File: src/rtl/circle_pkg.sv
// rtl/circle_pkg.sv - shared types and constants for the circle job scheduler
// Contents: screen dimensions, coordinate field widths derived from them,
//           scheduler FSM state enum and the packed circle command record.
package circle_pkg;

    localparam int SCREEN_W = 160;
    localparam int SCREEN_H = 120;

    // Coordinate fields are just wide enough to address the screen.
    localparam int X_W = $clog2(SCREEN_W);
    localparam int Y_W = $clog2(SCREEN_H);
    localparam int R_W = 8;
    localparam int C_W = 3;

    typedef enum logic [1:0] {
        IDLE    = 2'd0,
        LOAD    = 2'd1,
        RUN     = 2'd2,
        RELEASE = 2'd3
    } sched_state_t;

    typedef struct packed {
        logic [X_W-1:0] centre_x;
        logic [Y_W-1:0] centre_y;
        logic [R_W-1:0] radius;
        logic [C_W-1:0] colour;
    } circle_cmd_t;

    localparam int CMD_W = $bits(circle_cmd_t);

endpackage

File: src/rtl/cmd_fifo.sv
// rtl/cmd_fifo.sv - synchronous command FIFO with flush
// Ports: clk, rst (async, active high), flush (sync clear, wins over push/pop),
//        push/wr_data, pop/rd_data (head, combinational), full, empty,
//        level (occupancy 0..DEPTH).
module cmd_fifo #(
    parameter int DEPTH = 4,
    parameter int WIDTH = 26
) (
    input  logic                   clk,
    input  logic                   rst,
    input  logic                   flush,
    input  logic                   push,
    input  logic [WIDTH-1:0]       wr_data,
    input  logic                   pop,
    output logic [WIDTH-1:0]       rd_data,
    output logic                   full,
    output logic                   empty,
    output logic [$clog2(DEPTH):0] level
);

    localparam int PTR_W = $clog2(DEPTH);

    logic [WIDTH-1:0] mem [DEPTH];
    logic [PTR_W-1:0] wr_ptr;
    logic [PTR_W-1:0] rd_ptr;
    logic [PTR_W:0]   count;
    logic             push_ok;
    logic             pop_ok;

    assign full    = (count == (PTR_W+1)'(DEPTH));
    assign empty   = (count == '0);
    assign level   = count;
    assign rd_data = mem[rd_ptr];

    // Flush discards anything offered in the same cycle.
    assign push_ok = push && !full && !flush;
    assign pop_ok  = pop && !empty && !flush;

    // Pointers wrap naturally because DEPTH is a power of two.
    always_ff @(posedge clk or posedge rst) begin
        if (rst) begin
            wr_ptr <= '0;
            rd_ptr <= '0;
            count  <= '0;
        end else if (flush) begin
            wr_ptr <= '0;
            rd_ptr <= '0;
            count  <= '0;
        end else begin
            if (push_ok) wr_ptr <= wr_ptr + 1'b1;
            if (pop_ok)  rd_ptr <= rd_ptr + 1'b1;
            case ({push_ok, pop_ok})
                2'b10:   count <= count + 1'b1;
                2'b01:   count <= count - 1'b1;
                default: count <= count;
            endcase
        end
    end

    always_ff @(posedge clk) begin
        if (push_ok) mem[wr_ptr] <= wr_data;
    end

endmodule

File: src/rtl/circle_scheduler.sv
// rtl/circle_scheduler.sv - queues circle commands and hands them one at a time to the engine
// Ports: clk, rst (async, active high); cmd_valid/cmd_ready + cmd_* payload in;
//        abort (sync flush of queue and job); eng_* job out, eng_start (held until
//        eng_done), eng_done in; busy, level (queue occupancy).
// Option: CIRCLE_SCHED_STATS_EN adds jobs_done, a saturating count of completed jobs.
module circle_scheduler
    import circle_pkg::*;
#(
    parameter int DEPTH = 4
) (
    input  logic                   clk,
    input  logic                   rst,
    input  logic                   cmd_valid,
    output logic                   cmd_ready,
    input  logic [7:0]             cmd_centre_x,
    input  logic [6:0]             cmd_centre_y,
    input  logic [7:0]             cmd_radius,
    input  logic [2:0]             cmd_colour,
    input  logic                   abort,
    output logic [7:0]             eng_centre_x,
    output logic [6:0]             eng_centre_y,
    output logic [7:0]             eng_radius,
    output logic [2:0]             eng_colour,
    output logic                   eng_start,
    input  logic                   eng_done,
    output logic                   busy,
    output logic [$clog2(DEPTH):0] level
`ifdef CIRCLE_SCHED_STATS_EN
    ,
    output logic [15:0]            jobs_done
`endif
);

    sched_state_t state;
    sched_state_t next_state;
    circle_cmd_t  fifo_wr;
    circle_cmd_t  fifo_rd;
    circle_cmd_t  job_q;
    logic         fifo_full;
    logic         fifo_empty;
    logic         push;
    logic         pop;
    logic         start_d;

    assign fifo_wr   = {cmd_centre_x, cmd_centre_y, cmd_radius, cmd_colour};
    assign cmd_ready = !fifo_full;
    assign push      = cmd_valid && !fifo_full;

    cmd_fifo #(
        .DEPTH (DEPTH),
        .WIDTH (CMD_W)
    ) u_cmd_fifo (
        .clk     (clk),
        .rst     (rst),
        .flush   (abort),
        .push    (push),
        .wr_data (fifo_wr),
        .pop     (pop),
        .rd_data (fifo_rd),
        .full    (fifo_full),
        .empty   (fifo_empty),
        .level   (level)
    );

    always_comb begin
        next_state = state;
        pop        = 1'b0;
        case (state)
            IDLE:    if (!fifo_empty) next_state = LOAD;
            LOAD: begin
                pop        = 1'b1;
                next_state = RUN;
            end
            RUN:     if (eng_done) next_state = RELEASE;
            RELEASE: next_state = IDLE;
            default: next_state = IDLE;
        endcase
        if (abort) begin
            pop        = 1'b0;
            next_state = (state == IDLE) ? IDLE : RELEASE;
        end
        // eng_start is the registered image of "next state is RUN".
        start_d = (next_state == RUN);
    end

    always_ff @(posedge clk or posedge rst) begin
        if (rst) begin
            state     <= IDLE;
            eng_start <= 1'b0;
            job_q     <= '0;
        end else begin
            state     <= next_state;
            eng_start <= start_d;
            if (pop) job_q <= fifo_rd;
        end
    end

    assign eng_centre_x = job_q.centre_x;
    assign eng_centre_y = job_q.centre_y;
    assign eng_radius   = job_q.radius;
    assign eng_colour   = job_q.colour;
    assign busy         = (state != IDLE) || !fifo_empty;

`ifdef CIRCLE_SCHED_STATS_EN
    // Counts completions signalled by the engine; an aborted job is not counted.
    always_ff @(posedge clk or posedge rst) begin
        if (rst) begin
            jobs_done <= '0;
        end else if (state == RUN && eng_done && !abort && jobs_done != 16'hFFFF) begin
            jobs_done <= jobs_done + 16'd1;
        end
    end
`endif

endmodule

File: config.mk
export PLATFORM = asap7
export DESIGN_NAME = circle_scheduler
export DESIGN_NICKNAME = d
export VERILOG_FILES = /design/src/rtl/circle_pkg.sv /design/src/rtl/cmd_fifo.sv /design/src/rtl/circle_scheduler.sv
export SDC_FILE = /design/constraint.sdc
export NUM_CORES = 1
export LEC_CHECK = 0
export ABC_AREA = 0
export BUFFER_PORTS_ARGS = -buffer_cell BUFx2_ASAP7_75t_R
export CAP_MARGIN = 20
export CORE_MARGIN = 1
export CORE_UTILIZATION = 60
export CORNER = BC
export DETAILED_ROUTE_END_ITERATION = 7
export PLACE_DENSITY = 0.87
export SYNTH_ARGS = -nofsm -noshare
export SYNTH_HDL_FRONTEND = slang
export SYNTH_HIERARCHICAL = 1
export SYNTH_MINIMUM_KEEP_SIZE = 0
export SYNTH_SLANG_ARGS = --single-unit
File: constraint.sdc
# times in ps, capacitances in fF
create_clock -name clk -period 225 [get_ports clk]
set_input_delay 11.25 -clock clk [delete_from_list [all_inputs] [get_ports clk]]
set_output_delay 11.25 -clock clk [all_outputs]
set_load 5 [all_outputs]
Word level (Yosys, flattened, before mapping)
Memories as Yosys holds them, arrays and structs flattened. A register that Yosys moved wholly into a read port is not among the register bits. Cells that the tools add are included.

Logic and storage cells: 47. Memories: 1. Flip-flop bits (word level): 10. Input port bits: 31. Output and inout port bits: 32. Memory bits (writable): 104.

Memories: u_cmd_fifo.mem (words 4, bits a word 26, rd ports 1, clocked after memory_dff 1, write ports 1, RTL line cmd_fifo.sv:23) `logic [WIDTH-1:0] mem [DEPTH];`.

Add/subtract/negate cells: 4. Mux-type cells: 15. Reduce and logical (&&, ||, !) cells: 15. Equal/unequal tests: 7.

Operators with widths (number): 2-bit 2-to-1 mux (8); 2-bit equality test, second input constant (4); 2-bit case mux with 4 select lines (1); 3-bit case mux with 2 select lines (1); 2-bit nonzero test (3); 1-bit logical AND (5); 2-bit by 1-bit adder with 2-bit output, second input constant (2); 2-bit by 1-bit equality test with 1-bit output, second input constant (2); 1-bit 2-to-1 mux (4); 3-bit by 1-bit adder with 3-bit output, second input constant (1); 3-bit equality test, second input constant (1); 1-bit zero test (3); 3-bit zero test (1); 3-bit 2-to-1 mux (1); 3-bit nonzero test (1); 3-bit by 1-bit subtractor with 3-bit output, second input constant (1); 2-bit zero test (1); 1-bit logical OR (1).

Depth between registers and ports, before layout
Gate-level depths: netlist of the first run.

Word-level depth: 8. Mapped depth: 10. Gate-level depth less buffers: 8.

Hierarchy
Netlist of the first run, hierarchy kept.

By module, submodules not included: cmd_fifo (area each 77.376 sq um, instances 1, seq. area each 32.980 sq um, cells an instance 628); circle_scheduler (area each 19.406 sq um, instances 1, seq. area each 10.993 sq um, cells an instance 135).

Worst setup path after synthesis of the first run
OpenSTA, ideal clock, no wires.

Path type: register to register. Start point: reg u_cmd_fifo.count[1] (netlist: u_cmd_fifo/level[1]). End point: mem u_cmd_fifo.mem[3][2]. Buffers on the path: 2. Period minus slack after synthesis: 232.4 ps. Data required time: 209.9 ps. Path slack: -7.4 ps. Setup time: 15.1 ps. Cell stages (with the launch flop): 10. Arrival time: 217.3 ps. Cells stage by stage: DFFASRHQNx1 > NAND2x2 > NOR2x1 > INVx1 > AND2x2 > OA211x2 > BUFx6f > BUFx4f > AND3x1 > AO21x2.

Word-level cells in the longest chain between the ends: 7.

Ends and longest elaborated chain: start, declared (RTL line cmd_fifo.sv:26) `logic [PTR_W:0] count;`; start signal, assigned (RTL line cmd_fifo.sv:53) `2'b10: count <= count + 1'b1;`; start signal, assigned (RTL line cmd_fifo.sv:54) `2'b01: count <= count - 1'b1;`; start signal, assigned (RTL line cmd_fifo.sv:55) `default: count <= count;`; 3-bit equality test (RTL line cmd_fifo.sv:30) `assign full = (count == (PTR_W+1)'(DEPTH));`; net fifo_full (RTL line circle_scheduler.sv:39) `logic fifo_full;`; 1-bit zero test; net cmd_ready (RTL line circle_scheduler.sv:14) `output logic cmd_ready,`; 1-bit logical AND (RTL line circle_scheduler.sv:47) `assign push = cmd_valid && !fifo_full;`; net push (RTL line circle_scheduler.sv:41) `logic push;`; 1-bit logical AND (2 in a row) (RTL line cmd_fifo.sv:36) `assign push_ok = push && !full && !flush;`; 1-bit 2-to-1 mux (RTL line cmd_fifo.sv:61) `if (push_ok) mem[wr_ptr] <= wr_data;`; 1-bit 2-to-1 mux (not written as such) (RTL line cmd_fifo.sv:61); end, declared (RTL line cmd_fifo.sv:23).

The timed path passes the listed nets, and every way through them passes these cells.

Worst setup path in the final report of the first run
Start point: reg u_cmd_fifo.count[1] (netlist: u_cmd_fifo/level[1]). End point: mem u_cmd_fifo.mem[1][19].

Word-level cells in the longest chain between the ends: 7.

Ends and longest elaborated chain (RTL line): 3-bit equality test (cmd_fifo.sv:30); net fifo_full (circle_scheduler.sv:39); 1-bit zero test (circle_scheduler.sv:47); 1-bit logical AND (circle_scheduler.sv:47); net push (circle_scheduler.sv:41); 1-bit logical AND (2 in a row) (cmd_fifo.sv:36); 1-bit 2-to-1 mux (cmd_fifo.sv:61); 1-bit 2-to-1 mux (not written as such) (cmd_fifo.sv:61).

The timed path passes the listed nets, and every way through them passes these cells.

==> flow_summary.yaml, run 1 <==
power_and_ir_drop:
  power.density_cell_area_nw_per_um2: 33640
  ir_drop_mv: 8.979
  power.static_leakage_nw: 66.50
synthesis:
  syn-mean-instance-area_sq_um: 0.1268
  netlist_area_sq_um: 96.78
  syn-instance-count: 763
  post_synth_num_cell_types: 27
  yosysWarnings: 33
  synth-async-reset-ratio: 0.2571
  ys_seq_elements: 140
  synth-seq-area-share: 0.4544
  synth_top_flop_cell: "DFFHQNx1"
cts:
  cts_tree: "done"
  cts_bufs_inserted: 17
  root_buffer: "BUFx4"
  ctsLongestPathBuffers: 2
  clk_pin_slew_ps: 11
  tritoncts_num_sinks: 140
  cts_htree_levels: 4
  worstSkewPairLatency_ps: 62
sta:
  max-slew-margin-rel: 0.4369
  setup-violations-final: 1
  tightest_slew_ps: 180.2
  final.setup.tns_ps: -3.684
  final_max_slew_viol_count: 0
  clock_skew_ps: 4.370
  fmax_ghz: 4.373
  timing.final.hold_violations: 0
  final_min_period_over_clock_period: 1.016
  finalCriticalPeriod_ps: 228.7
  fin_ws_ps: -3.684
  rsz0062_at_grt: "yes"
worst_setup_path:
  required_time_of_the_critical_path_ps: 279
  slowest_delay_ps: 49
  regToRegEndpoint: "u_cmd_fifo/mem[1][19]"
  rr_worst_depth: 9
  r2r-start: "u_cmd_fifo/level[1]"
  cp_slowest_cell: "DFFASRHQNx1"
  critPathLaunchType: "register"
  timing_worst_setup_path_type: "reg2reg"
  critical_path_peak_fanout: 34
  worst_setup_path_end_kind: "register"
  path_cells: "NAND2x2 -> NOR2x1 -> INVx2 -> AND2x4 -> OA211x2 -> BUFx10 -> AO21x1 -> OA21x2 -> BUFx2"
  worst_ep_arrival_time_ps: 282
  regToRegSetupSlack_ps: -4
place:
  dp_hpwl_um: 1259
  port_buffers: 62
  gp_routability_congestion: 0.5504
  place.detailed.instances: 917
  post_dp_cell_area_sq_um: 102.7
grt:
  gr-max-usage-layer: "M2"
  grtUsageTotal: 0.1176
  globalRoutem3Util: 0.2453
  grtUsagem2: 0.2638
  global_route_track_usage_on_m4: 0.02996
  grt_first_pass_wirelength_um: 3238
  grt_overflow_total: 0
  grt_start_max_net_pins: 37
  grt_pass1_vias: 6909
floorplanning:
  die_area_sq_um: 216.1
  die_height_um: 14.70
  core_area_sq_um: 156.9
  die_w_um: 14.70
  placement_rows: 46
  start_util: 0.6167
  ioPinCount: 63
run_status:
  run_status: "finished with violations"
  failed_checks: "negative setup slack"
final_layout:
  final_nets: 971
  cell_area_after_layout_sq_um: 115.4
  layout-area-overhead-vs-synth_pct: 19.24
  n_antenna_cell: 0
  final_core_utilization: 0.7353
  instances_no_fill: 1045
  post_route_cells_drive_above_1_share: 0.3620
routing:
  wire_per_inst_um: 1.933
  postRouteAntennaNets: 0
  finalWirelength_um: 2020
  via_density_per_instance: 7.059
  dr_total_vias: 7377
  drt_drc_violations_left: 0
  drt_pre_antenna_iters: 3
  number_of_violations_reported_at_the_end_of_detailed_routing_iteration_0: 282
hold_path:
  destination_of_the_worst_hold_path: "u_cmd_fifo/mem[1][22]"
  hp-start: "cmd_centre_x[4]"
  hold_path_class: "in2reg"
  whs_path_depth: 5
job:
  cap_violations: 0
==> layer usage <==
metal  wire length (um)  share of wire
M7                    0              0
M5                   51          0.025
M3                 1026           0.51
M6                    0              0
M4                  235           0.12
M2                  706           0.35
==> kinds of logic after synthesis <==
group	Yosys count	synth area share
flip-flops	140	0.4544
buffers and inverters	181	0.1100
AO/OA/AOI/OAI	275	0.2790
other	2	0.0009039
XOR/XNOR	4	0.006629
AND/OR/NAND/NOR	161	0.1491
==> synthesized netlist by cell type (all sizes together), types with 4 or more instances <==
library cell	count	area, sq um
BUF	58	5.249
INV	123	5.395
AND2	5	0.4374
OR3	33	2.887
OA211	29	3.383
NAND2	33	3.120
OA21	59	6.022
AO21	157	14.07
AND3	58	5.074
DFFASRHQN	36	13.65
DFFHQN	104	30.33
XNOR2	4	0.6415
AOI21	27	3.149
NOR2	30	2.741
==> registers in the layout, summed over array words and instances (netlist names) <==
register / cells
eng_colour: 3
state: 2
u_cmd_fifo/rd_ptr: 2
u_cmd_fifo/level: 3
eng_start: 1
eng_radius: 8
eng_centre_y: 7
u_cmd_fifo/wr_ptr: 2
eng_centre_x: 8
u_cmd_fifo/mem: 104
==> critical path: cells and delay by family, from the launching register on <==
kind	cells	cell delay, ps
AOI/OAI and AO/OA	3	64
and+or+nand+nor	3	49
DFF	1	49
buffers and inverters	3	44
==> stage by stage <==
step,setup slack [ps],hold slack (ps),power (mW)
after global placement,12.33,24.11,2.814
after CTS,0.7943,0.6473,3.872
after floorplan,3.473,5.279,2.631
after global routing,-6.285,0.4818,3.984
after detailed placement,10.04,24.93,2.839
final,-3.684,2.491,3.882
==> cell usage in the layout, fill, tap and decap left out, drive strengths merged, types with 5 or more instances in the layout <==
cell / count
TIEHI: 36
AND3: 58
DFFASRHQN: 36
OA211: 29
AND2: 5
AOI21: 27
OR3: 33
DFFHQN: 104
NOR2: 30
AO21: 157
BUF: 211
INV: 126
OA21: 59
NAND2: 33
==> repair_timing <==
item                       in CTS  in global routing
setup buffers                   0                  2
resized for setup               0                  3
setup endpoints to repair       0                  6
hold endpoints to repair      140                  2
hold buffers                   92                  2
==> cell type report <==
type	count	area, sq um
Timing Repair Buffer	182	14.06
Tap cell	92	2.683
Multi-Input combinational cell	440	42.21
Clock inverter	3	0.2187
Fill cell	679	41.54
Tie cell	36	1.575
Clock buffer	29	5.278
Inverter	123	5.409
Sequential cell	140	43.97
==> power breakdown <==
| part | switching (mW) | total [mW] | internal [mW] | leakage [nW] |
|---|---|---|---|---|
| combinational | 0.661 | 1.30 | 0.643 | 40.9 |
| clock | 0.362 | 1.00 | 0.641 | 5.02 |
| sequential | 0.165 | 1.58 | 1.41 | 20.6 |
==> how the worst max path moves through the flow <==
stage,from,endpoint,slack (ps),depth (start not counted)
floorplan,u_cmd_fifo/level[1],u_cmd_fifo/mem[3][10],3,9
global placement,u_cmd_fifo/level[0],u_cmd_fifo/mem[0][11],12,7
detailed placement,u_cmd_fifo/level[0],u_cmd_fifo/mem[3][14],10,7
CTS,u_cmd_fifo/level[0],busy,0.8,5
global route,u_cmd_fifo/level[1],u_cmd_fifo/mem[1][19],-6,9
finish,u_cmd_fifo/level[1],u_cmd_fifo/mem[1][19],-4,9
Power figures use the tool's default switching activity.
==> run 2: changes to the inputs <==
CORE_ASPECT_RATIO = 0.8   (was not set)
==> run 2 against run 1 <==
The flow still finishes with violations (negative setup slack). Largest cell class unchanged. Via count decreased by 0.69%. Wire length up 1.2%. Largest power group unchanged. Sequential power is essentially flat. Setup slack lost 44 ps.
==> flow_summary.yaml, run 2 (synthesis results as in run 1) <==
sta:
  final_max_slew_viol_count: 0
  setup-violations-final: 20
  finalCriticalPeriod_ps: 272.5
  final_min_period_over_clock_period: 1.211
  fmax_ghz: 3.670
  tightest_slew_ps: 254.2
  fin_ws_ps: -47.45
  clock_skew_ps: 3.633
  timing.final.hold_violations: 0
  rsz0062_at_grt: "no"
  max-slew-margin-rel: 0.2055
cts:
  cts_tree: "done"
  tritoncts_num_sinks: 140
  clk_pin_slew_ps: 13
  cts_bufs_inserted: 17
  ctsLongestPathBuffers: 2
  root_buffer: "BUFx4"
  worstSkewPairLatency_ps: 63
  cts_htree_levels: 4
power_and_ir_drop:
  power.static_leakage_nw: 66.19
  total_power_mw: 3.894
  power.density_cell_area_nw_per_um2: 33940
  ir_drop_mv: 13.11
routing:
  via_density_per_instance: 7.126
  drt_pre_antenna_iters: 4
  postRouteAntennaNets: 0
  finalWirelength_um: 2044
  drt_drc_violations_left: 0
  dr_total_vias: 7326
  number_of_violations_reported_at_the_end_of_detailed_routing_iteration_0: 114
  wire_per_inst_um: 1.988
floorplanning:
  die_w_um: 16.20
  die_height_um: 13.36
  die_area_sq_um: 216.4
  placement_rows: 41
  start_util: 0.6179
  ioPinCount: 63
  core_area_sq_um: 156.6
worst_setup_path:
  critical_path_peak_fanout: 106
  timing_worst_setup_path_type: "reg2reg"
  worst_ep_arrival_time_ps: 320
  path_cells: "BUFx24 -> NAND2x1 -> OA211x2 -> AO21x1 -> OA21x2"
  regToRegSetupSlack_ps: -47
  timing.critical_path.max_delay_family: "compound AO/OA/AOI/OAI gates"
  slowest_delay_ps: 48
  worst_setup_path_end_kind: "register"
  cp_slowest_cell: "DFFASRHQNx1"
  path_buf_inv: 1
  required_time_of_the_critical_path_ps: 273
  critPathLaunchType: "register"
place:
  gp_routability_congestion: 0.5561
  port_buffers: 62
  place.detailed.instances: 904
  dp_hpwl_um: 1258
  post_dp_cell_area_sq_um: 102.3
  dpl_worst_slack_ps: 6.280
hold_path:
  hold_path_class: "in2reg"
final_layout:
  post_route_cells_drive_above_1_share: 0.3573
  n_antenna_cell: 0
  instances_no_fill: 1028
  cell_area_after_layout_sq_um: 114.7
  final_nets: 964
  registers.top_by_ff_count: "u_cmd_fifo/mem"
  layout-area-overhead-vs-synth_pct: 18.53
  final_common_cell: "BUFx2"
  max_ffs_per_register: 104
  most_frequent_cells_in_the_layout: "BUFx2 (155), AO21x1 (134), INVx1 (121), DFFHQNx1 (104), OA21x2 (59)"
grt:
  grt_pass1_vias: 6749
  grt_overflow_total: 0
  grt_first_pass_wirelength_um: 3256
  grt_start_max_net_pins: 107
  grtUsageTotal: 0.1164
run_status:
  failed_checks: "negative setup slack"
  run_status: "finished with violations"
job:
  cap_violations: 0
==> run 2: tightest hold or removal path, cell delays in order <==
cell and delay [ps]:
BUFx2 10, BUFx2 12, BUFx2 12, BUFx2 15, AO21x1 15
==> run 2: final timing paths <==
check,cells past startpoint,endpoint,start
setup / recovery,5,eng_radius[4],u_cmd_fifo/rd_ptr[0]
hold / removal,5,u_cmd_fifo/mem[1][20],cmd_centre_x[2]
setup reg to reg,5,eng_radius[4],u_cmd_fifo/rd_ptr[0]
hold reg to reg,2,u_cmd_fifo/mem[0][7],u_cmd_fifo/mem[0][7]
max in group asynchronous,6,eng_radius[5],rst
min in group asynchronous,6,u_cmd_fifo/wr_ptr[0],rst
==> run 2: final cells by class <==
cell class	instances	area, sq um
flip-flops and latches	140	43.97
fillers	722	41.90
clock inverters	7	0.5395
multi-input cells	440	42.31
clock buffers	25	5.016
repair buffers	175	13.50
well taps	82	2.391
tie cells	36	1.575
inverters	123	5.409
==> run 2: through the flow <==
| stage | util | hold WS [ps] | setup TNS, ps |
|---|---|---|---|
| finish | 0.7325 | 1.440 | -545.1 |
| global route | 0.7325 | 0.02253 | 0 |
| CTS | 0.7293 | 0.1248 | 0 |
| detailed placement | 0.6529 | 24.16 | 0 |
| global placement | 0.6529 | 23.86 | 0 |
| floorplan | - | 5.279 | 0 |
==> run 2: power by group <==
group / internal [mW] / leakage, nW / total, mW / switching [mW]
Sequential: 1.41 / 20.6 / 1.57 / 0.165
Clock: 0.632 / 5.12 / 1.02 / 0.386
Combinational: 0.640 / 40.5 / 1.30 / 0.661
==> run 2: layer usage <==
layer  vias up  wire length (um)  track usage
M7           -                 0            0
M6           0                 0            0
M5           0                43      0.02756
M4          41               287      0.04292
M3         584               957       0.2220
M2        3884               755       0.2804
M1        2817                 -            -
==> run 2: what timing repair did <==
| item | CTS | global route |
|---|---|---|
| hold buffers | 88 | 4 |
| gates resized for setup | 0 | 4 |
| hold endpoints to repair | 147 | 4 |
| setup endpoints to repair | 0 | 3 |
| setup buffers | 0 | 0 |
==> run 3: changes to the inputs <==
ABC_AREA = not set   (was 0)
SYNTH_HIERARCHICAL = not set   (was 1)
SYNTH_MINIMUM_KEEP_SIZE = not set   (was 0)
==> run 3 against run 2 <==
The run now ends clean. Sequential cell count stayed put. Synthesized area is 1.4% higher. Via count is 5.2% higher.
==> flow_summary.yaml, run 3 <==
sta:
  max-slew-margin-rel: 0.5794
  rsz0062_at_grt: "no"
  final_min_period_over_clock_period: 0.9794
  clock_skew_ps: 3.395
  setup-violations-final: 0
  fin_ws_ps: 4.640
  holdWs_ps: 1.824
  timing.final.hold_violations: 0
  tightest_slew_ps: 134.6
  finalCriticalPeriod_ps: 220.4
  final.setup.tns_ps: 0
  final_max_slew_viol_count: 0
  fmax_ghz: 4.538
worst_setup_path:
  worst_setup_path_end_kind: "register"
  critPathLaunchType: "register"
  slowest_delay_ps: 42
  cp_slowest_cell: "DFFASRHQNx1"
  path_cells: "BUFx3 -> NAND2x2 -> OA211x2 -> BUFx6f -> AND4x1 -> BUFx2 -> AO21x1"
  timing_worst_setup_path_type: "reg2reg"
  required_time_of_the_critical_path_ps: 278
  timing.critical_path.max_delay_family: "buffers and inverters"
  worst_ep_arrival_time_ps: 274
  path_buf_inv: 3
  critical_path_peak_fanout: 58
cts:
  cts_htree_levels: 4
  tritoncts_num_sinks: 140
  ctsLongestPathBuffers: 2
  worstSkewPairLatency_ps: 62
  cts_bufs_inserted: 17
  clk_pin_slew_ps: 12
  cts_tree: "done"
  root_buffer: "BUFx4"
  cts-resized-gates: 0
floorplanning:
  ioPinCount: 63
  die_area_sq_um: 219.0
  die_w_um: 16.30
  die_height_um: 13.44
  placement_rows: 42
  core_area_sq_um: 161.7
  start_util: 0.6069
final_layout:
  register_area_sq_um: 43.97
  num-fill-cells: 764
  n_antenna_cell: 0
  final_common_cell: "BUFx2"
  max_ffs_per_register: 104
  final_nets: 964
  most_frequent_cells_in_the_layout: "BUFx2 (158), INVx1 (140), DFFHQNx1 (104), AND4x1 (82), AO21x1 (80)"
  layout-area-overhead-vs-synth_pct: 18.26
  final_core_utilization: 0.7177
  post_route_cells_drive_above_1_share: 0.3626
  total_area_of_multi_input_combinational_cells_sq_um: 41.29
  registers.top_by_ff_count: "u_cmd_fifo.mem"
routing:
  number_of_violations_reported_at_the_end_of_detailed_routing_iteration_0: 241
  wl_m3_um: 1071
  wire_per_inst_um: 2.076
  drt_pre_antenna_iters: 4
  drt_drc_violations_left: 0
  via_density_per_instance: 7.483
  dr_total_vias: 7707
  m4RoutedLength_um: 306
  postRouteAntennaNets: 0
  finalWirelength_um: 2138
  detail_route.wirelength.m2_um: 714
synthesis:
  synth-seq-area-share: 0.4482
  yosysTopAreaCellShare: 0.3091
  syn-instance-count: 769
  netlist_area_sq_um: 98.11
  yosysWarnings: 1
  synth_area_leaders: "DFFHQNx1 (31%), DFFASRHQNx1 (14%), AND4x1 (8.5%)"
  synth_common_cells: "INVx1 (140), DFFHQNx1 (104), AND4x1 (82)"
  synth-async-reset-ratio: 0.2571
  synthMostInstantiatedCell: "INVx1"
  ys_seq_elements: 140
  yosys.area.top_type: "DFFHQNx1"
  synth_top_flop_cell: "DFFHQNx1"
  syn-mean-instance-area_sq_um: 0.1276
  post_synth_num_cell_types: 34
place:
  dp_hpwl_um: 1199
  gp_routability_congestion: 0.5350
  dpl_worst_slack_ps: 24.95
  port_buffers: 62
power_and_ir_drop:
  total_power_mw: 3.994
  power.static_leakage_nw: 68.16
  ir_drop_mv: 15.16
  power.density_cell_area_nw_per_um2: 34420
hold_path:
  hold_path_class: "in2reg"
run_status:
  run_status: "finished clean"
grt:
  grt_first_pass_wirelength_um: 3407
  grtUsageTotal: 0.1209
  grt_start_max_net_pins: 81
  grt_overflow_total: 0
  grt_pass1_vias: 6955
job:
  cap_violations: 0
run 3: cell count changes after synthesis, moves of 18 or more:
cell	delta
BUFx2	+21
OA211x2	+26
AND4x1	+82
AOI21x1	-23
NAND2x1	+26
AO21x1	-54
NOR2x1	-27
AO21x2	-23
OR4x1	+26
AND3x1	-55
INVx1	+18
run 3: metal layers:
| metal | share of wire | GRT usage | up-vias |
|---|---|---|---|
| M4 | 0.14 | 0.03620 | 66 |
| M3 | 0.50 | 0.2468 | 662 |
| M2 | 0.33 | 0.2817 | 4068 |
| M5 | 0.022 | 0.02453 | 0 |
| M6 | 0 | 0 | 0 |
| M1 | - | - | 2911 |
| M7 | 0 | 0 | - |
run 3: worst paths after layout:
path                                      start               endpoint  slack (ps)  depth (start not counted)
max                         u_cmd_fifo.level[0]  u_cmd_fifo.mem[0][15]           5                          7
max in group asynchronous                   rst          eng_radius[4]         198                          6
min                             cmd_centre_y[1]  u_cmd_fifo.mem[2][12]           2                          5
min in group asynchronous                   rst        eng_centre_x[4]           4                          6
min reg2reg                u_cmd_fifo.mem[2][6]   u_cmd_fifo.mem[2][6]          37                          1
max reg2reg                 u_cmd_fifo.level[0]  u_cmd_fifo.mem[0][15]           5                          7
run 3: area by class of cell:
class,count,share of cell area
repair buffers,181,0.1226
flip-flops and latches,140,0.3790
well taps,84,0.02111
multi-input cells,415,0.3559
clock buffers,28,0.05052
inverters,142,0.05428
clock inverters,4,0.003016
tie cells,36,0.01357
run 3: report_power, final:
| part | internal (mW) | switching [mW] |
|---|---|---|
| clock network | 0.739 | 0.390 |
| registers | 1.47 | 0.161 |
| logic | 0.588 | 0.649 |
run 3: kinds of logic after synthesis:
group	count (synthesis)	synth area share
flip-flops	140	0.4482
other	1	0.0004458
XOR/XNOR	3	0.004904
buffers and inverters	213	0.1305
AO/OA/AOI/OAI	198	0.2057
AND/OR/NAND/NOR	214	0.2103
run 3: worst reg2reg max path, stage by stage (launching register included):
cell	delay (ps)
DFFASRHQNx1	42
BUFx3	20
NAND2x2	10
OA211x2	24
BUFx6f	20
AND4x1	71
BUFx2	14
AO21x1	11
run 3: timing repair:
action,CTS,global route
setup endpoints to repair,0,1
hold buffers,87,9
setup buffers,0,2
endpoints found under the hold margin,150,12
run 3: stage by stage:
stage / cell area (sq um) / instances
finish: 116.0 / 1030
global route: 116.0 / 1030
CTS: 115.2 / 1019
detailed placement: 102.6 / 900
global placement: 102.6 / 900
floorplan: 99.64 / 804
